Note: the PDK is modified. The flow below ran on IHP SG13G2 with a modified .lib file, in which the cells' delays, pin capacitances and power were randomly rescaled. The results are therefore not those of the original IHP SG13G2. The other PDK files (.lef, .gds, wire RC) are unchanged.

**config.mk**
```make
export PLATFORM = ihp-sg13g2
export DESIGN_NAME = sparse_lif_array
export DESIGN_NICKNAME = d
export VERILOG_FILES = /design/src/rtl/lif_pkg.sv /design/src/rtl/lif_update.sv /design/src/rtl/sparse_lif_array.sv
export SDC_FILE = /design/constraint.sdc
export NUM_CORES = 1
export LEC_CHECK = 0
export ABC_CLOCK_PERIOD_IN_PS = 4200
export BUFFER_PORTS_ARGS = -buffer_cell sg13g2_buf_2
export CAP_MARGIN = 15
export CORE_AREA = 22 22 147 150
export DETAILED_ROUTE_END_ITERATION = 16
export DIE_AREA = 0 0 169 172
export LIB_FILES = /design/modified/sg13g2_stdcell_typ_1p20V_25C.lib
export PLACE_DENSITY = 0.82
export SYNTH_ARGS = -nofsm -noshare
export SYNTH_HDL_FRONTEND = slang
export SYNTH_SLANG_ARGS = --single-unit
export TNS_END_PERCENT = 20
```
**constraint.sdc**
```tcl
create_clock -name clk -period 4.2 [get_ports clk]
set_clock_uncertainty 0.2 [all_clocks]
set_input_delay 0.84 -clock clk [delete_from_list [all_inputs] [get_ports clk]]
set_output_delay 0.84 -clock clk [all_outputs]
set_load 0.02 [all_outputs]
```
**src/rtl/lif_pkg.sv**
```systemverilog
// Shared definitions for the sparse LIF neuron array.
//   lif_fsm_e  : array controller states (idle / leak sweep)
//   lif_mode_e : shared datapath operation (integrate a beat / leak one neuron)
//   RefractW   : width of each per-neuron refractory counter
//   idx_width(): neuron-index width, never narrower than one bit
package lif_pkg;

  localparam int unsigned RefractW = 4;

  typedef enum logic {
    StIdle,
    StSweep
  } lif_fsm_e;

  typedef enum logic {
    ModeIntegrate,
    ModeLeak
  } lif_mode_e;

  function automatic int unsigned idx_width(input int unsigned n);
    return (n <= 2) ? 1 : $clog2(n);
  endfunction

endpackage

```
**src/rtl/lif_update.sv**
```systemverilog
// Combinational update for one leaky integrate-and-fire neuron.
// Ports:
//   mode         : ModeIntegrate (apply current) or ModeLeak (one leak step)
//   state        : current membrane state
//   current      : input current (integrate only)
//   thr          : firing threshold (integrate only)
//   refract      : current refractory count
//   next_state   : state to write back
//   next_refract : refractory count to write back
//   spike        : neuron fires this update
//   skip         : nothing to do; caller suppresses the write and counts it
module lif_update
  import lif_pkg::*;
#(
  parameter int unsigned WIDTH         = 8,
  parameter int unsigned LEAK_SHIFT    = 1,
  parameter int unsigned REFRACT_TICKS = 2
) (
  input  lif_mode_e           mode,
  input  logic [WIDTH-1:0]    state,
  input  logic [WIDTH-1:0]    current,
  input  logic [WIDTH-1:0]    thr,
  input  logic [RefractW-1:0] refract,
  output logic [WIDTH-1:0]    next_state,
  output logic [RefractW-1:0] next_refract,
  output logic                spike,
  output logic                skip
);

  logic [WIDTH:0]   sum_wide;
  logic [WIDTH-1:0] sum_sat;
  logic [WIDTH-1:0] leak_raw;
  logic [WIDTH-1:0] leak_amt;

  assign sum_wide = {1'b0, state} + {1'b0, current};
  assign sum_sat  = sum_wide[WIDTH] ? '1 : sum_wide[WIDTH-1:0];

  // A nonzero state always decays by at least one so it eventually reaches zero.
  assign leak_raw = state >> LEAK_SHIFT;
  assign leak_amt = (leak_raw == '0) ? WIDTH'(1) : leak_raw;

  always_comb begin
    next_state   = state;
    next_refract = refract;
    spike        = 1'b0;
    skip         = 1'b0;
    unique case (mode)
      ModeIntegrate: begin
        if (refract != '0) begin
          // Refractory: input is dropped.
        end else if (current == '0) begin
          skip = 1'b1;
        end else if (sum_sat >= thr) begin
          spike        = 1'b1;
          next_state   = '0;
          next_refract = RefractW'(REFRACT_TICKS);
        end else begin
          next_state = sum_sat;
        end
      end
      ModeLeak: begin
        if (refract != '0) begin
          next_refract = refract - RefractW'(1);
        end else if (state != '0) begin
          next_state = state - leak_amt;
        end else begin
          skip = 1'b1;
        end
      end
      default: ;
    endcase
  end

endmodule

```
**src/rtl/sparse_lif_array.sv**
```systemverilog
// Time-multiplexed array of N_NEURONS leaky integrate-and-fire neurons sharing one
// lif_update datapath. In idle, one current beat per cycle is integrated; a tick
// starts an N_NEURONS-cycle leak sweep over every neuron.
// Ports:
//   clk, rst_n              : clock, asynchronous active-low reset
//   in_valid/in_ready       : current beat handshake (ready only while idle)
//   in_idx, in_current, thr : target neuron, current, firing threshold
//   tick                    : starts a leak sweep when idle
//   spike_valid, spike_idx  : one-cycle spike pulse and neuron index
//   state_out               : post-update state of the last written/examined neuron
//   busy, sweep_done        : sweep in progress, last sweep cycle
//   skip_count              : saturating count of skipped updates
module sparse_lif_array
  import lif_pkg::*;
#(
  parameter int unsigned N_NEURONS     = 4,
  parameter int unsigned WIDTH         = 8,
  parameter int unsigned LEAK_SHIFT    = 1,
  parameter int unsigned REFRACT_TICKS = 2,
  parameter int unsigned SKIP_W        = 16,
  parameter int unsigned IDX_W         = idx_width(N_NEURONS)
) (
  input  logic              clk,
  input  logic              rst_n,
  input  logic              in_valid,
  output logic              in_ready,
  input  logic [IDX_W-1:0]  in_idx,
  input  logic [WIDTH-1:0]  in_current,
  input  logic [WIDTH-1:0]  thr,
  input  logic              tick,
  output logic              spike_valid,
  output logic [IDX_W-1:0]  spike_idx,
  output logic [WIDTH-1:0]  state_out,
  output logic              busy,
  output logic              sweep_done,
  output logic [SKIP_W-1:0] skip_count
);

  localparam logic [IDX_W-1:0] LastIdx = IDX_W'(N_NEURONS - 1);

  lif_fsm_e         fsm_q, fsm_d;
  logic [IDX_W-1:0] k_q, k_d;

  logic [WIDTH-1:0]    state_q   [N_NEURONS];
  logic [RefractW-1:0] refract_q [N_NEURONS];

  logic              spike_valid_q;
  logic [IDX_W-1:0]  spike_idx_q;
  logic [WIDTH-1:0]  state_out_q;
  logic [SKIP_W-1:0] skip_count_q;

  logic                sweeping;
  logic                accept;
  logic                idx_ok;
  logic                do_upd;
  logic                write_en;
  logic [IDX_W-1:0]    sel_idx;
  lif_mode_e           upd_mode;
  logic [WIDTH-1:0]    upd_next_state;
  logic [RefractW-1:0] upd_next_refract;
  logic                upd_spike;
  logic                upd_skip;

  assign sweeping = (fsm_q == StSweep);
  // Gated by rst_n so every output reads zero while reset is held.
  assign in_ready = rst_n & (fsm_q == StIdle);
  assign accept   = in_valid & in_ready;
  assign idx_ok   = (in_idx <= LastIdx);

  // Out-of-range beats read neuron 0 harmlessly; do_upd keeps them from acting.
  assign sel_idx  = sweeping ? k_q : (idx_ok ? in_idx : '0);
  assign upd_mode = sweeping ? ModeLeak : ModeIntegrate;
  assign do_upd   = sweeping | (accept & idx_ok);
  assign write_en = do_upd & ~upd_skip;

  lif_update #(
    .WIDTH        (WIDTH),
    .LEAK_SHIFT   (LEAK_SHIFT),
    .REFRACT_TICKS(REFRACT_TICKS)
  ) u_update (
    .mode        (upd_mode),
    .state       (state_q[sel_idx]),
    .current     (in_current),
    .thr         (thr),
    .refract     (refract_q[sel_idx]),
    .next_state  (upd_next_state),
    .next_refract(upd_next_refract),
    .spike       (upd_spike),
    .skip        (upd_skip)
  );

  always_comb begin
    fsm_d = fsm_q;
    k_d   = k_q;
    unique case (fsm_q)
      StIdle: begin
        if (tick) begin
          fsm_d = StSweep;
          k_d   = '0;
        end
      end
      StSweep: begin
        if (k_q == LastIdx) begin
          fsm_d = StIdle;
          k_d   = '0;
        end else begin
          k_d = k_q + IDX_W'(1);
        end
      end
      default: ;
    endcase
  end

  always_ff @(posedge clk or negedge rst_n) begin
    if (!rst_n) begin
      fsm_q <= StIdle;
      k_q   <= '0;
    end else begin
      fsm_q <= fsm_d;
      k_q   <= k_d;
    end
  end

  always_ff @(posedge clk or negedge rst_n) begin
    if (!rst_n) begin
      for (int i = 0; i < int'(N_NEURONS); i++) begin
        state_q[i]   <= '0;
        refract_q[i] <= '0;
      end
    end else if (write_en) begin
      state_q[sel_idx]   <= upd_next_state;
      refract_q[sel_idx] <= upd_next_refract;
    end
  end

  always_ff @(posedge clk or negedge rst_n) begin
    if (!rst_n) begin
      spike_valid_q <= 1'b0;
      spike_idx_q   <= '0;
      state_out_q   <= '0;
      skip_count_q  <= '0;
    end else begin
      spike_valid_q <= do_upd & upd_spike;
      if (do_upd & upd_spike) begin
        spike_idx_q <= sel_idx;
      end
      if (do_upd) begin
        state_out_q <= upd_next_state;
      end
      if (do_upd & upd_skip & (skip_count_q != '1)) begin
        skip_count_q <= skip_count_q + SKIP_W'(1);
      end
    end
  end

  assign spike_valid = spike_valid_q;
  assign spike_idx   = spike_idx_q;
  assign state_out   = state_out_q;
  assign skip_count  = skip_count_q;
  assign busy        = sweeping;
  assign sweep_done  = sweeping & (k_q == LastIdx);

endmodule

```
**ihp-sg13g2_excerpts/config.mk**
```make
# Some lines of ihp-sg13g2/config.mk
# The design's config.mk overrides what is set with ?=.
export DONT_USE_CELLS += \
sg13g2_lgcp_1 \
sg13g2_sighold \
sg13g2_slgcp_1 \
sg13g2_dfrbp_2
export IO_PLACER_V ?= Metal2
export IO_PLACER_H ?= Metal3
export MIN_ROUTING_LAYER    ?= Metal2
export MAX_ROUTING_LAYER    ?= Metal5
```
**ihp-sg13g2_excerpts/tech.lef**
```lef
# Some lines of ihp-sg13g2/lef/sg13g2_tech.lef
LAYER Metal1
  TYPE ROUTING ;
  DIRECTION HORIZONTAL ;
  PITCH 0.42 ;
  WIDTH 0.16 ;
END Metal1
LAYER Metal2
  TYPE ROUTING ;
  DIRECTION VERTICAL ;
  PITCH 0.48 ;
  WIDTH 0.20 ;
END Metal2
LAYER Metal3
  TYPE ROUTING ;
  DIRECTION HORIZONTAL ;
  PITCH 0.42 ;
  WIDTH 0.20 ;
END Metal3
LAYER Metal4
  TYPE ROUTING ;
  DIRECTION VERTICAL ;
  PITCH 0.48 ;
  WIDTH 0.20 ;
END Metal4
LAYER Metal5
  TYPE ROUTING ;
  DIRECTION HORIZONTAL ;
  PITCH 0.42 ;
  WIDTH 0.20 ;
END Metal5
# Some lines of ihp-sg13g2/lef/sg13g2_stdcell.lef
SITE CoreSite
  CLASS CORE ;
  SIZE 0.48 BY 3.78 ;
END CoreSite
```
**ihp-sg13g2_excerpts/setRC.tcl**
```tcl
# Some lines of ihp-sg13g2/setRC.tcl
# kohm/um and pF/um, for estimates until the routed wires are extracted.
set_layer_rc -layer Metal2 -resistance 2.53519E-03 -capacitance 1.69121E-04
set_layer_rc -layer Metal3 -resistance 1.54329E-03 -capacitance 1.82832E-04
set_layer_rc -layer Metal4 -resistance 6.31424E-04 -capacitance 1.66454E-04
set_layer_rc -layer Metal5 -resistance 6.84051E-04 -capacitance 8.57431E-05
set_wire_rc -signal -resistance 2.07259E-03 -capacitance 1.73072E-04
set_wire_rc -clock -resistance 2.48603E-03 -capacitance 1.44812E-04
```
**ihp-sg13g2_excerpts/modified/cells.lib**
```liberty
/* modified .lib (not the original values) */
/* An excerpt, not the whole library; the values are the modified ones that the flow read. Cells:
   for some kinds of gate, the type with the most instances after synthesis of run 1. Some cells of
   the worst setup path after synthesis of run 1 are included. Delay tables are given for some arcs
   of that path, cut to the rows and columns near its slews and loads. Where several tables fit an
   arc's edges, the slowest sets its delay; tables that set no delay on this path are left out. The
   other tables are samples, cut to their first index points. Everything else is left out. */
/* /design/modified/sg13g2_stdcell_typ_1p20V_25C.lib (modified) */
library (sg13g2_stdcell_typ_1p20V_25C) {
  delay_model : table_lookup;
  capacitive_load_unit (1,pf);
  leakage_power_unit : "1pW";
  time_unit : "1ns";
  voltage_unit : "1V";
  nom_voltage : 1.2;
  power_lut_template (POWER_7x7ds1) {
    variable_1 : input_transition_time;
    variable_2 : total_output_net_capacitance;
  }
  lu_table_template (TIMING_DELAY_7x7ds1) {
    variable_1 : input_net_transition;
    variable_2 : total_output_net_capacitance;
  }
  power_lut_template (passive_POWER_7x1ds1) {
    variable_1 : input_transition_time;
  }
  cell (sg13g2_a21oi_1) {
    area : 9.072;
    cell_leakage_power : 82.4234;
    pin (Y) {
      direction : "output";
      function : "!((A1*A2)+B1)";
    }
    pin (A1) {
      direction : "input";
      capacitance : 0.00325503;
    }
    pin (A2) {
      direction : "input";
      capacitance : 0.00329345;
    }
    pin (B1) {
      direction : "input";
      capacitance : 0.00310855;
    }
  }
  cell (sg13g2_a221oi_1) {
    area : 14.5152;
    pin (Y) {
      direction : "output";
      function : "!((A1*A2)+(B1*B2)+C1)";
      timing () {
        related_pin : "B1";
        timing_sense : negative_unate;
        timing_type : combinational;
        when : "(A1 * !A2 * B2 * !C1)";
        cell_rise (TIMING_DELAY_7x7ds1) {
          index_1 ("0.174, 0.3294, 0.6408");
          index_2 ("0.001, 0.0234");
          values ( \
            "0.174151, 0.432858", \
            "0.209024, 0.494804", \
            "0.255181, 0.602134" \
          );
        }
      }
    }
    pin (A1) {
      direction : "input";
      capacitance : 0.00320387;
    }
    pin (A2) {
      direction : "input";
      capacitance : 0.00324267;
    }
    pin (B1) {
      direction : "input";
      capacitance : 0.00315849;
    }
    pin (B2) {
      direction : "input";
      capacitance : 0.00326224;
    }
    pin (C1) {
      direction : "input";
      capacitance : 0.00308437;
    }
  }
  cell (sg13g2_a22oi_1) {
    area : 10.8486;
    pin (Y) {
      direction : "output";
      function : "!((A1*A2)+(B1*B2))";
      timing () {
        related_pin : "B2";
        timing_sense : negative_unate;
        timing_type : combinational;
        when : "(A1 * !A2)";
        cell_fall (TIMING_DELAY_7x7ds1) {
          index_1 ("0.0966, 0.174, 0.3294");
          index_2 ("0.001, 0.0234, 0.039");
          values ( \
            "0.0736159, 0.209615, 0.289222", \
            "0.0912399, 0.254028, 0.338677", \
            "0.115106, 0.323555, 0.42249" \
          );
        }
      }
    }
    pin (A1) {
      direction : "input";
      capacitance : 0.0033519;
    }
    pin (A2) {
      direction : "input";
      capacitance : 0.00334335;
    }
    pin (B1) {
      direction : "input";
      capacitance : 0.0032809;
    }
    pin (B2) {
      direction : "input";
      capacitance : 0.00325662;
    }
  }
  cell (sg13g2_and2_1) {
    area : 9.072;
    cell_leakage_power : 59.1723;
    pin (X) {
      direction : "output";
      function : "(A*B)";
      timing () {
        related_pin : "B";
        timing_sense : positive_unate;
        timing_type : combinational;
        cell_fall (TIMING_DELAY_7x7ds1) {
          index_1 ("0.0966, 0.174");
          index_2 ("0.001, 0.0234");
          values ( \
            "0.0963922, 0.153467", \
            "0.119653, 0.178062" \
          );
        }
      }
    }
    pin (A) {
      direction : "input";
      capacitance : 0.00236458;
    }
    pin (B) {
      direction : "input";
      capacitance : 0.00235859;
    }
  }
  cell (sg13g2_buf_1) {
    area : 7.2576;
    cell_leakage_power : 50.7458;
    pin (X) {
      direction : "output";
      function : "A";
    }
    pin (A) {
      direction : "input";
      capacitance : 0.00285187;
    }
  }
  cell (sg13g2_buf_2) {
    area : 9.072;
    pin (X) {
      direction : "output";
      function : "A";
      timing () {
        related_pin : "A";
        timing_sense : positive_unate;
        timing_type : combinational;
        cell_fall (TIMING_DELAY_7x7ds1) {
          index_1 ("0.0186, 0.0966");
          index_2 ("0.001, 0.0468, 0.078");
          values ( \
            "0.0573848, 0.115214, 0.148244", \
            "0.091489, 0.15054, 0.18365" \
          );
        }
      }
    }
    pin (A) {
      direction : "input";
      capacitance : 0.00330027;
    }
  }
  cell (sg13g2_dfrbpq_1) {
    area : 48.9888;
    cell_leakage_power : 290.994;
    pin (Q) {
      direction : "output";
      function : "IQ";
      timing () {
        related_pin : "CLK";
        timing_sense : non_unate;
        timing_type : rising_edge;
        cell_rise (TIMING_DELAY_7x7ds1) {
          index_1 ("0.0186, 0.0966, 0.174");
          index_2 ("0.001, 0.0234");
          values ( \
            "0.128176, 0.181676", \
            "0.158984, 0.212956", \
            "0.180033, 0.233905" \
          );
        }
      }
    }
    pin (CLK) {
      direction : "input";
      capacitance : 0.0034621;
      internal_power () {
        rise_power (passive_POWER_7x1ds1) {
          index_1 ("0.0186, 0.0966");
          values ( \
            "0.0079537, 0.00767556" \
          );
        }
      }
    }
    pin (D) {
      direction : "input";
      capacitance : 0.00177452;
    }
    pin (RESET_B) {
      direction : "input";
      capacitance : 0.00635832;
    }
    ff (IQ,IQN) {
      clear : "RESET_B'";
      clocked_on : "CLK";
      next_state : "D";
    }
  }
  cell (sg13g2_inv_1) {
    area : 5.4432;
    cell_leakage_power : 37.1719;
    pin (Y) {
      direction : "output";
      function : "!(A)";
      timing () {
        related_pin : "A";
        timing_sense : negative_unate;
        timing_type : combinational;
        cell_rise (TIMING_DELAY_7x7ds1) {
          index_1 ("0.0186, 0.0966, 0.174");
          index_2 ("0.001, 0.0234, 0.039");
          values ( \
            "0.0217986, 0.0899907, 0.135825", \
            "0.0422234, 0.135022, 0.182683", \
            "0.0524269, 0.170692, 0.223911" \
          );
        }
      }
    }
    pin (A) {
      direction : "input";
      capacitance : 0.00364166;
    }
  }
  cell (sg13g2_mux2_1) {
    area : 18.144;
    cell_leakage_power : 150.267;
    pin (X) {
      direction : "output";
      function : "(!S*A0)+(S*A1)";
      timing () {
        related_pin : "A0";
        timing_sense : positive_unate;
        timing_type : combinational;
        cell_rise (TIMING_DELAY_7x7ds1) {
          index_1 ("0.0186, 0.0966");
          index_2 ("0.001, 0.0234");
          values ( \
            "0.0777625, 0.147273", \
            "0.112718, 0.182556" \
          );
        }
      }
      internal_power () {
        related_pin : "S";
        rise_power (POWER_7x7ds1) {
          index_1 ("0.0186, 0.0966");
          index_2 ("0.001, 0.0234, 0.039");
          values ( \
            "0.00835063, 0.00870078, 0.00872608", \
            "0.0082666, 0.00859899, 0.00865272" \
          );
        }
      }
    }
    pin (A0) {
      direction : "input";
      capacitance : 0.00244688;
    }
    pin (A1) {
      direction : "input";
      capacitance : 0.00253846;
    }
    pin (S) {
      direction : "input";
      capacitance : 0.00444427;
    }
  }
  cell (sg13g2_nand2_1) {
    area : 7.2576;
    cell_leakage_power : 53.6221;
    pin (Y) {
      direction : "output";
      function : "!(A*B)";
    }
    pin (A) {
      direction : "input";
      capacitance : 0.00305909;
    }
    pin (B) {
      direction : "input";
      capacitance : 0.00315681;
    }
  }
  cell (sg13g2_nand3_1) {
    area : 9.072;
    pin (Y) {
      direction : "output";
      function : "!(A*B*C)";
      timing () {
        related_pin : "B";
        timing_sense : negative_unate;
        timing_type : combinational;
        cell_fall (TIMING_DELAY_7x7ds1) {
          index_1 ("0.0186, 0.0966");
          index_2 ("0.001, 0.0234");
          values ( \
            "0.075707, 0.267873", \
            "0.112607, 0.316752" \
          );
        }
      }
    }
    pin (A) {
      direction : "input";
      capacitance : 0.00305256;
    }
    pin (B) {
      direction : "input";
      capacitance : 0.00319006;
    }
    pin (C) {
      direction : "input";
      capacitance : 0.00315792;
    }
  }
  cell (sg13g2_nand4_1) {
    area : 10.8864;
    pin (Y) {
      direction : "output";
      function : "!(A*B*C*D)";
      timing () {
        related_pin : "C";
        timing_sense : negative_unate;
        timing_type : combinational;
        cell_rise (TIMING_DELAY_7x7ds1) {
          index_1 ("0.0186, 0.0966");
          index_2 ("0.001, 0.0234");
          values ( \
            "0.0474516, 0.13898", \
            "0.0918598, 0.201061" \
          );
        }
      }
    }
    pin (A) {
      direction : "input";
      capacitance : 0.00304329;
    }
    pin (B) {
      direction : "input";
      capacitance : 0.00319096;
    }
    pin (C) {
      direction : "input";
      capacitance : 0.00321081;
    }
    pin (D) {
      direction : "input";
      capacitance : 0.0031793;
    }
  }
  cell (sg13g2_nor2_1) {
    area : 7.2576;
    cell_leakage_power : 35.6571;
    pin (Y) {
      direction : "output";
      function : "!(A+B)";
      timing () {
        related_pin : "A";
        timing_sense : negative_unate;
        timing_type : combinational;
        cell_rise (TIMING_DELAY_7x7ds1) {
          index_1 ("0.0186, 0.0966");
          index_2 ("0.001, 0.0234, 0.039");
          values ( \
            "0.0373336, 0.153896, 0.233799", \
            "0.0583934, 0.181596, 0.261768" \
          );
        }
      }
    }
    pin (A) {
      direction : "input";
      capacitance : 0.00276702;
    }
    pin (B) {
      direction : "input";
      capacitance : 0.00265634;
    }
  }
  cell (sg13g2_o21ai_1) {
    area : 9.072;
    cell_leakage_power : 74.7176;
    pin (Y) {
      direction : "output";
      function : "!((A1+A2)*B1)";
      timing () {
        related_pin : "A1";
        timing_sense : negative_unate;
        timing_type : combinational;
        cell_fall (TIMING_DELAY_7x7ds1) {
          index_1 ("0.0186, 0.0966, 0.174");
          index_2 ("0.001, 0.0234");
          values ( \
            "0.0588552, 0.179558", \
            "0.0929795, 0.224225", \
            "0.114155, 0.261998" \
          );
        }
      }
      internal_power () {
        related_pin : "B1";
        rise_power (POWER_7x7ds1) {
          index_1 ("0.0186, 0.0966");
          index_2 ("0.001, 0.0234, 0.039");
          values ( \
            "0.00115651, 0.00150723, 0.00150202", \
            "0.00105178, 0.00134604, 0.00137266" \
          );
        }
      }
    }
    pin (A1) {
      direction : "input";
      capacitance : 0.00364127;
    }
    pin (A2) {
      direction : "input";
      capacitance : 0.00360785;
    }
    pin (B1) {
      direction : "input";
      capacitance : 0.0034664;
    }
  }
  cell (sg13g2_or2_1) {
    area : 9.072;
    cell_leakage_power : 88.4691;
    pin (X) {
      direction : "output";
      function : "(A+B)";
      timing () {
        related_pin : "A";
        timing_sense : positive_unate;
        timing_type : combinational;
        cell_rise (TIMING_DELAY_7x7ds1) {
          index_1 ("0.0186, 0.0966");
          index_2 ("0.001, 0.0234");
          values ( \
            "0.077786, 0.168831", \
            "0.129072, 0.220839" \
          );
        }
      }
    }
    pin (A) {
      direction : "input";
      capacitance : 0.00204906;
    }
    pin (B) {
      direction : "input";
      capacitance : 0.00190661;
    }
  }
  cell (sg13g2_xnor2_1) {
    area : 14.5152;
    cell_leakage_power : 149.971;
    pin (Y) {
      direction : "output";
      function : "!(A^B)";
      timing () {
        related_pin : "A";
        timing_sense : non_unate;
        timing_type : combinational;
        cell_rise (TIMING_DELAY_7x7ds1) {
          index_1 ("0.0186, 0.0966, 0.174");
          index_2 ("0.001, 0.0234");
          values ( \
            "0.0451488, 0.154724", \
            "0.0680084, 0.181424", \
            "0.0822092, 0.204485" \
          );
        }
      }
    }
    pin (A) {
      direction : "input";
      capacitance : 0.00635262;
    }
    pin (B) {
      direction : "input";
      capacitance : 0.00574979;
    }
  }
}
```
# results with the modified .lib
# Cells and area after synthesis of run 1, for the excerpt's cell types
# synth_cell_usage
cell_type	count	area_um2
dfrbpq_1	78	3821.1
nand2_1	51	370.1
o21ai_1	44	399.2
nor2_1	43	312.1
a21oi_1	42	381.0
mux2_1	39	707.6
inv_1	30	163.3
a22oi_1	28	303.8
buf_1	26	188.7
nand3_1	23	208.7
and2_1	21	190.5
xnor2_1	15	217.7
nand4_1	14	152.4
a221oi_1	9	130.6
or2_1	7	63.5
buf_2	5	45.4
types not in the excerpt (15)	114	1564.0
total	589	9219.7

# Worst setup path after synthesis of run 1, arc by arc
# Ideal clock, no wire load.
# synth_launch
kind	input to register
port_arrival_ns	0.8400
# synth_arcs
cell_type	pins	edges	in_slew_ns	output_load_pF	cell_delay_ns	t_out_ns
buf_2	A to X	rise to rise	0.0000	0.0258	0.0799	0.9199
nand3b_1	C to Y	rise to fall	0.0590	0.0090	0.1744	1.0944
a21o_1	A2 to X	fall to fall	0.1450	0.0054	0.1947	1.2890
nand4_1	C to Y	fall to rise	0.0457	0.0110	0.1064	1.3954
buf_8	A to X	rise to rise	0.1131	0.0274	0.1029	1.4983
nand3_1	B to Y	rise to fall	0.0295	0.0157	0.2080	1.7064
a221oi_1	B1 to Y	fall to rise	0.2144	0.0088	0.2752	1.9816
a22oi_1	B2 to Y	rise to fall	0.2223	0.0032	0.1160	2.0976
a221oi_1	A2 to Y	fall to rise	0.1042	0.0034	0.2116	2.3092
buf_2	A to X	rise to rise	0.1393	0.0181	0.1258	2.4350
o21ai_1	A1 to Y	rise to fall	0.0492	0.0145	0.1477	2.5827
and2_1	B to X	fall to fall	0.1326	0.0032	0.1130	2.6957
buf_2	A to X	fall to fall	0.0255	0.0216	0.0864	2.7822
a221oi_1	B2 to Y	fall to rise	0.0430	0.0124	0.2689	3.0510
nand2b_2	A_N to Y	rise to rise	0.2782	0.0171	0.2628	3.3139
nand2b_1	A_N to Y	rise to rise	0.0854	0.0076	0.1419	3.4558
o21ai_1	A1 to Y	rise to fall	0.0820	0.0018	0.0911	3.5469
# synth_path_end
arrival_ns	3.5469
required_ns	3.8952
slack_ns	0.3483

# results with the modified .lib
==> flow_summary.ini, run 1 <==
[timing]
setup_viol = 0
drv_fanout = 1
fmax_ghz = 0.2501
setup-tns-final_ns = 0
max_slew_margin_pct = 83.98
final_hold_viol_count = 0
finalCriticalPeriod_ns = 3.998
rsz0062_at_grt = no
fin_crit_sh_pct = 95.20
worstMarginPinSlew_ns = 0.4016
whs_ns = 0.04334
final_max_slew_viol_count = 0

[synthesis]
yosys.area.top_type_share_pct = 41.45
synthFlopType = dfrbpq_1
postSynthCellCount = 589
yosysTopAreaCell = dfrbpq_1
yosys_warnings = 1
ys_top_cells_by_area = dfrbpq_1 41%, mux2_1 7.7%, o21ai_1 4.3%, a21oi_1 4.1%, nand2_1 4.0%
synth_seq_cells = 78
ys_types = 31
seq_area_frac_synth_pct = 41.45
synth_nets = 611
syn_area_um2 = 9221
syn_area_per_cell_um2 = 15.65

[hold_path]
holdPathStages = 1
min_from = skip_count[9]$_DFFE_PN0P_
hold_class = reg2reg
hold_end = skip_count[9]$_DFFE_PN0P_

[floorplan]
row_count = 33
die_w_um = 169
n_tap_cell = 0
io_pins = 52
initial_core_util_pct = 59.23
core_um2 = 15570
dieArea_um2 = 29070
dieHeight_um = 172

[final_layout]
area.growth.synth_to_final_pct = 10.04
drive_above_1_share_pct = 10.77
nets = 700
antennaDiodeCount = 0
stdcell_area_um2 = 10150

[worst_setup_path]
r2r-end = state_q[8]$_DFFE_PN0P_
critical_path.endpoint_type = register
r2r_start = busy$_DFF_PN0_
cp-start-kind = input port
rr_worst_depth = 15
crit_chain = buf_2 > buf_1 > and2_1 > a22oi_1 > nand4_1 > a22oi_1 > a221oi_1 > a22oi_1 > a221oi_1 > buf_1 > nand3b_1 > nand3b_1 > a221oi_1 > buf_1 > or4_1 > o21ai_1 > mux2_1
path_delay_family = compound AO/OA/AOI/OAI gates
path_buf_inv = 4
cpMaxStageDelayCell = nand4_1
slowest_delay_ns = 0.35
worstPathRequired_ns = 4.24
cp.arrival_ns = 4.04
worst-path-max-fanout = 7
rrSetupSlack_ns = 0.39
path_class = in2reg

[clock_network]
cts-root-buf = buf_4
numCtsBuffers = 17
clockBufferDepth = 2
insertion_delay_ns = 0.34
cts_num_sinks = 78
clk_pin_slew_ns = 0.04
cts_max_level = 4
cts_tree = done
holdBufCountCts = 0

[detailed_routing]
final_antenna_net_count = 0
dr.pass1.iters = 4
wl_per_cell_um = 28.44
drt-initial-drc-count = 364
num_vias = 4819
drc_errors = 0
via_per_inst = 7.108
routed_wirelength_um = 19280

[placement]
dpl_cell_area_um2 = 9729
io_buffers = 51
gp_congestion = 0.5159
hpwl_um = 15200

[grt]
grt_pass1_vias = 4678
grt_max_degree = 17
grt_pass1_wl_um = 30480
grt_usage_pct = 9.063
grt_overflow = 0
antenna_found_initial = 0

[outcome]
status = finished, violations left
violations = max-fanout violations

[flow_run]
drv_cap = 0
cell usage after synthesis (6+ instances only):
| master | instances |
|---|---|
| nor2b_1 | 16 |
| nand2b_1 | 14 |
| mux4_1 | 9 |
| o21ai_1 | 44 |
| a21oi_1 | 42 |
| nor2_1 | 43 |
| mux2_1 | 39 |
| or2_1 | 7 |
| nand3_1 | 23 |
| a221oi_1 | 9 |
| a21o_1 | 12 |
| dfrbpq_1 | 78 |
| and2_1 | 21 |
| nand2_1 | 51 |
| nor3_1 | 18 |
| a22oi_1 | 28 |
| nor4_1 | 8 |
| buf_1 | 26 |
| inv_1 | 30 |
| xnor2_1 | 15 |
| xor2_1 | 6 |
| nand4_1 | 14 |
worst max-delay path by stage:
stage                     startpoint                       end  depth (start not counted)
after global placement     in_idx[0]   state_q[16]$_DFFE_PN0P_                         15
after CTS                  in_idx[1]    state_q[8]$_DFFE_PN0P_                         17
final                      in_idx[1]    state_q[8]$_DFFE_PN0P_                         17
after floorplan            in_idx[1]  state_out[2]$_DFFE_PN0P_                         17
after detailed placement   in_idx[1]    state_q[8]$_DFFE_PN0P_                         17
after global routing       in_idx[1]    state_q[8]$_DFFE_PN0P_                         17
through the flow:
| stage | utilization (%) | cells | worst slack, ns |
|---|---|---|---|
| 6_report | 65.17 | 678 | 0.2015 |
| 3_5_place_dp | 62.49 | 658 | -0.05676 |
| 4_1_cts | 65.08 | 677 | 0.2926 |
| 2_1_floorplan | - | 589 | 0.3483 |
| 3_3_place_gp | 62.49 | 658 | 0.04910 |
| 5_1_grt | 65.17 | 678 | 0.002373 |
flip-flops by register name (all words and copies together), names as in the netlist:
name,cells
skip_count,16
k_q,2
busy,1
state_out,8
state_q,32
refract_q,16
spike_idx,2
spike_valid,1
worst register-to-register path: stages (launching register included):
cell and delay (ns):
dfrbpq_1 0.21, buf_1 0.18, mux2_1 0.22, mux4_1 0.28
or2_1 0.15, nand3_1 0.17, buf_1 0.14, a21o_1 0.18
nand4_1 0.09, nand4_1 0.38, a21o_1 0.28, nand2_1 0.12
o21ai_1 0.22, or4_1 0.39, o21ai_1 0.32, mux2_1 0.17
cell families after synthesis:
| logic type | share of synthesized area [%] |
|---|---|
| AO/OA/AOI/OAI | 14.83 |
| XOR/XNOR | 3.306 |
| buffers and inverters | 5.648 |
| flip-flops | 41.45 |
| multiplexers | 11.39 |
| AND/OR/NAND/NOR | 23.38 |
cells in the final DEF (no fill, tap or decap):
master / netlist / layout
a21o_1: 12 / 12
a21oi_1: 42 / 41
a21oi_2: 0 / 1
a221oi_1: 9 / 9
a22oi_1: 28 / 28
and2_1: 21 / 21
and3_1: 5 / 5
and4_1: 5 / 5
buf_1: 26 / 53
buf_2: 5 / 54
buf_4: 2 / 1
buf_8: 4 / 16
dfrbpq_1: 78 / 78
inv_1: 30 / 32
mux2_1: 39 / 39
mux4_1: 9 / 9
nand2_1: 51 / 51
nand2b_1: 14 / 14
nand2b_2: 1 / 1
nand3_1: 23 / 23
nand3b_1: 5 / 5
nand4_1: 14 / 14
nor2_1: 43 / 43
nor2b_1: 16 / 16
nor3_1: 18 / 18
nor4_1: 8 / 8
o21ai_1: 44 / 44
or2_1: 7 / 7
or3_1: 5 / 5
or4_1: 4 / 4
xnor2_1: 15 / 15
xor2_1: 6 / 6
layout make-up:
| cell class | count | area [µm²] |
|---|---|---|
| fill | 762 | 5421 |
| inverter | 30 | 163.3 |
| timing repair buffer | 107 | 874.5 |
| multi-input combinational | 444 | 4884 |
| clock inverter | 2 | 10.89 |
| clock buffer | 17 | 391.9 |
| sequential | 78 | 3821 |
timing repair:
| action | in CTS | in global routing |
|---|---|---|
| endpoints found under the setup margin | 0 | 8 |
| setup buffers | 0 | 1 |
| resized for setup | 0 | 1 |
layer usage:
layer	vias up	global-route usage (%)	wire length, µm
Metal1	2355	-	-
Metal2	2207	24.04	9873
Metal3	248	13.17	8023
Metal4	9	0.5417	1324
Metal5	-	0	63
Power of run 1 is not shown: default switching activity piles up to over one toggle a cycle in this logic, so the estimate is an artifact.
==> run 2: changes to the inputs <==
Settings changed: ABC_CLOCK_PERIOD_IN_PS 4200 to 4150.
Clock period 4.2 ns to 4.15 ns, I/O delays scaled along.
# results with the modified .lib
==> run 2 against run 1 <==
  * The flow still finishes with violations (max-fanout violations)
  * Die area is the same
  * Worst hold slack lost 0.0021 ns
  * Via count shrank 0.35%
  * Count of clock-buffer cells in the layout is the same
  * Sequential cell count is the same
  * Cell count shrank 0.15%
  * Critical endpoint unchanged
  * Register-to-register slack lost 0.14 ns
==> flow_summary.ini, run 2 (synthesis results as in run 1) <==
[final_layout]
fin_util_pct = 65.12
antennaDiodeCount = 0
nets = 699
stdcell_area_um2 = 10140
drive_above_1_share_pct = 10.49
area.growth.synth_to_final_pct = 9.938
final_cell_mix = 78 x dfrbpq_1, 53 x buf_1, 52 x buf_2, 51 x nand2_1, 44 x o21ai_1
layout_commonest_cell = dfrbpq_1
largest_register_ffs = 32
n_fill_cell = 785
regMostFlops = state_q

[worst_setup_path]
path_class = in2reg
cp-start-kind = input port
cp.arrival_ns = 4.05
worstPathRequired_ns = 4.19
critical_path.endpoint_type = register
worst-path-max-fanout = 8

[placement]
dpl_cell_area_um2 = 9725
hpwl_um = 14860
io_buffers = 51
gp_congestion = 0.4919

[floorplan]
n_tap_cell = 0
dieArea_um2 = 29070
core_um2 = 15570
io_pins = 52
dieHeight_um = 172
die_w_um = 169
row_count = 33
initial_core_util_pct = 59.23

[timing]
max_slew_margin_pct = 83.98
setup_viol = 0
setup-tns-final_ns = 0
worstMarginPinSlew_ns = 0.4016
whs_ns = 0.04122
final_hold_viol_count = 0
fin_crit_sh_pct = 96.56
final_max_slew_viol_count = 0
drv_fanout = 1
fmax_ghz = 0.2495
finalCriticalPeriod_ns = 4.007
rsz0062_at_grt = yes

[clock_network]
cts_tree = done
cts_num_sinks = 78
insertion_delay_ns = 0.34
cts_max_level = 4
cts-root-buf = buf_4
numCtsBuffers = 17
clockBufferDepth = 2
holdBufCountCts = 0
clk_pin_slew_ns = 0.04

[detailed_routing]
routed_wirelength_um = 19100
final_antenna_net_count = 0
drc_errors = 0
wl_metal3_um = 8083
drt-initial-drc-count = 292
wl_per_cell_um = 28.21
num_vias = 4802
metal2_length_um = 10070
dr.pass1.iters = 4
wl_metal4_um = 914
via_per_inst = 7.093

[grt]
grt_max_degree = 17
grt_usage_pct = 8.943
grt_pass1_wl_um = 30000
antenna_found_initial = 0
grt_overflow = 0
grt_pass1_vias = 4692

[outcome]
status = finished, violations left
violations = max-fanout violations

[hold_path]
hold_class = reg2reg

[flow_run]
drv_cap = 0
run 2: stage by stage:
step | std cells | setup WS, ns
2_1_floorplan | 589 | 0.3083
3_3_place_gp | 657 | 0.04003
3_5_place_dp | 657 | -0.06853
4_1_cts | 676 | 0.2534
5_1_grt | 677 | -0.0004925
6_report | 677 | 0.1426
run 2: timing repair:
item,CTS,global route
endpoints found under the setup margin,0,5
setup buffers,0,1
gates resized for setup,0,0
run 2: critical path, stage by stage:
cell	delay, ns
buf_2	0.08
mux2_1	0.16
buf_4	0.16
mux4_1	0.33
nand2_1	0.15
nand2_1	0.17
nor3_1	0.16
a22oi_1	0.12
a221oi_1	0.23
buf_1	0.16
nand3b_1	0.20
nand3b_1	0.21
a221oi_1	0.42
or4_1	0.33
o21ai_1	0.19
mux2_1	0.16
run 2: layer usage:
layer | share of wire (%) | vias to the layer above | global-route usage [%]
Metal1 | - | 2350 | -
Metal2 | 53 | 2262 | 23.93
Metal3 | 42 | 186 | 13.24
Metal4 | 4.8 | 4 | 0
Metal5 | 0.13 | - | 0
run 2: layout make-up:
cell class	count	area [µm²]	area share, %
sequential	78	3821	37.69
clock inverter	2	10.89	0.1074
multi-input combinational	444	4879	48.13
clock buffer	17	391.9	3.866
inverter	30	163.3	1.611
timing repair buffer	106	870.9	8.591
run 2: worst paths after layout:
path / startpoint / slack (ns) / depth (start not counted) / to
min: skip_count[4]$_DFFE_PN0P_ / 0.04 / 1 / skip_count[4]$_DFFE_PN0P_
min in group asynchronous: rst_n / 0.50 / 1 / skip_count[6]$_DFFE_PN0P_
min reg2reg: skip_count[4]$_DFFE_PN0P_ / 0.04 / 1 / skip_count[4]$_DFFE_PN0P_
max: in_idx[0] / 0.14 / 16 / state_q[8]$_DFFE_PN0P_
max in group asynchronous: rst_n / 1.85 / 7 / state_q[10]$_DFFE_PN0P_
max reg2reg: busy$_DFF_PN0_ / 0.25 / 16 / state_q[8]$_DFFE_PN0P_
Power of run 2 is left out for the same reason.
==> run 3: changes to the inputs <==
Settings changed: MAX_ROUTING_LAYER from default to Metal4.
# results with the modified .lib
==> run 3 against run 2 <==
  * The flow still finishes with violations (max-fanout violations)
  * Utilization is the same
  * Global-route usage rose by 3.5 points
  * Register-to-register slack got worse by 0.05 ns
  * Count of clock-buffer cells in the layout is the same
  * Via count down 0.42%
  * Cell count stayed put
  * Sequential cell count unchanged
  * Maximum frequency shrank 0.71%
  * Sequential share of layout area did not move
  * First-iteration DRC count increased by 19%
  * Setup slack worse by 0.029 ns
  * Die area is the same
  * Critical path type unchanged
  * Highest routed layer is now Metal4
==> flow_summary.ini, run 3 (synthesis results as in run 1) <==
[clock_network]
cts_tree = done
cts_num_sinks = 78
numCtsBuffers = 17
clk_pin_slew_ns = 0.04
cts_max_level = 4
clockBufferDepth = 2
cts-root-buf = buf_4
insertion_delay_ns = 0.34

[grt]
grt_overflow = 0
grt_max_degree = 17
grt_pass1_vias = 4711
grt_usage_pct = 12.49
grt_pass1_wl_um = 30090
antenna_found_initial = 0

[detailed_routing]
routed_wirelength_um = 19150
wl_per_cell_um = 28.28
drt-initial-drc-count = 347
final_antenna_net_count = 0
wl_metal4_um = 991
dr.pass1.iters = 5
metal2_length_um = 10070
drc_errors = 0
via_per_inst = 7.064
num_vias = 4782
wl_metal3_um = 8083

[timing]
whs_ns = 0.04144
fin_crit_sh_pct = 97.25
final_max_slew_viol_count = 0
drv_fanout = 1
finalCriticalPeriod_ns = 4.036
worstMarginPinSlew_ns = 0.4294
final.setup.worst_slack_ns = 0.1140
rsz0062_at_grt = yes
max_slew_margin_pct = 82.87
setup_viol = 0
fmax_ghz = 0.2478
final_hold_viol_count = 0

[placement]
dpl_cell_area_um2 = 9725
hpwl_um = 14860
gp_congestion = 0.6163
place_ws_ns = -0.06853
io_buffers = 51

[floorplan]
row_count = 33
io_pins = 52
core_um2 = 15570
dieHeight_um = 172
n_tap_cell = 0
die_w_um = 169
initial_core_util_pct = 59.23
dieArea_um2 = 29070

[worst_setup_path]
crit_end = state_q[8]$_DFFE_PN0P_
rrSetupSlack_ns = 0.20
crit_start = in_idx[0]
crit_chain = buf_2 > mux2_1 > buf_4 > mux4_1 > nand2_1 > nand2_1 > nor3_1 > a22oi_1 > a221oi_1 > buf_1 > nand3b_1 > nand3b_1 > a221oi_1 > or4_1 > o21ai_1 > mux2_1
r2r-end = state_q[8]$_DFFE_PN0P_
r2r_start = busy$_DFF_PN0_
worstPathRequired_ns = 4.19
cp-start-kind = input port
path_buf_inv = 3
rr_worst_depth = 16
slowest_delay_ns = 0.44
cpMaxStageDelayCell = a221oi_1
cp.arrival_ns = 4.08
path_class = in2reg
worst-path-max-fanout = 8
critical_path_depth = 16
path_delay_family = simple AND/OR/NAND/NOR gates
critical_path.endpoint_type = register

[final_layout]
final_cell_mix = 78 x dfrbpq_1, 53 x buf_1, 52 x buf_2, 51 x nand2_1, 44 x o21ai_1
area.growth.synth_to_final_pct = 9.938
antennaDiodeCount = 0
drive_above_1_share_pct = 10.49
largest_register_ffs = 32
nets = 699
regMostFlops = state_q
stdcell_area_um2 = 10140
fin_util_pct = 65.12
layout_commonest_cell = dfrbpq_1

[outcome]
status = finished, violations left
violations = max-fanout violations

[hold_path]
hold_class = reg2reg

[flow_run]
drv_cap = 0
-- run 3: repair_timing --
action,4_1_cts,5_1_grt
setup buffers,0,1
resized for setup,0,0
hold buffers,0,0
setup endpoints to repair,0,5
-- run 3: layout make-up --
| type | count | area, µm² |
|---|---|---|
| inverter | 30 | 163.3 |
| clock inverter | 2 | 10.89 |
| clock buffer | 17 | 391.9 |
| multi-input combinational | 444 | 4879 |
| fill | 785 | 5431 |
| sequential | 78 | 3821 |
| timing repair buffer | 106 | 870.9 |
-- run 3: per-layer routing --
layer / up-vias / track usage [%] / share of wire, %
Metal1: 2347 / - / -
Metal2: 2237 / 23.95 / 53
Metal3: 198 / 13.26 / 42
Metal4: 0 / 0 / 5.2
Metal5: - / - / 0
-- run 3: how the worst min path moves through the flow --
stage | from | end | slack (ns) | cells past startpoint
after floorplan | state_q[22]$_DFFE_PN0P_ | state_q[22]$_DFFE_PN0P_ | 0.05 | 2
after global placement | skip_count[4]$_DFFE_PN0P_ | skip_count[4]$_DFFE_PN0P_ | 0.03 | 1
after detailed placement | skip_count[4]$_DFFE_PN0P_ | skip_count[4]$_DFFE_PN0P_ | 0.03 | 1
after CTS | skip_count[4]$_DFFE_PN0P_ | skip_count[4]$_DFFE_PN0P_ | 0.04 | 1
after global routing | skip_count[5]$_DFFE_PN0P_ | skip_count[5]$_DFFE_PN0P_ | 0.06 | 1
final | skip_count[4]$_DFFE_PN0P_ | skip_count[4]$_DFFE_PN0P_ | 0.04 | 1
-- run 3: through the flow --
step / cells / setup TNS, ns
3_5_place_dp: 657 / -0.5027
6_report: 677 / 0
5_1_grt: 677 / -0.0005151
3_3_place_gp: 657 / 0
2_1_floorplan: 589 / 0
4_1_cts: 676 / 0
Power of run 3 is left out for the same reason.
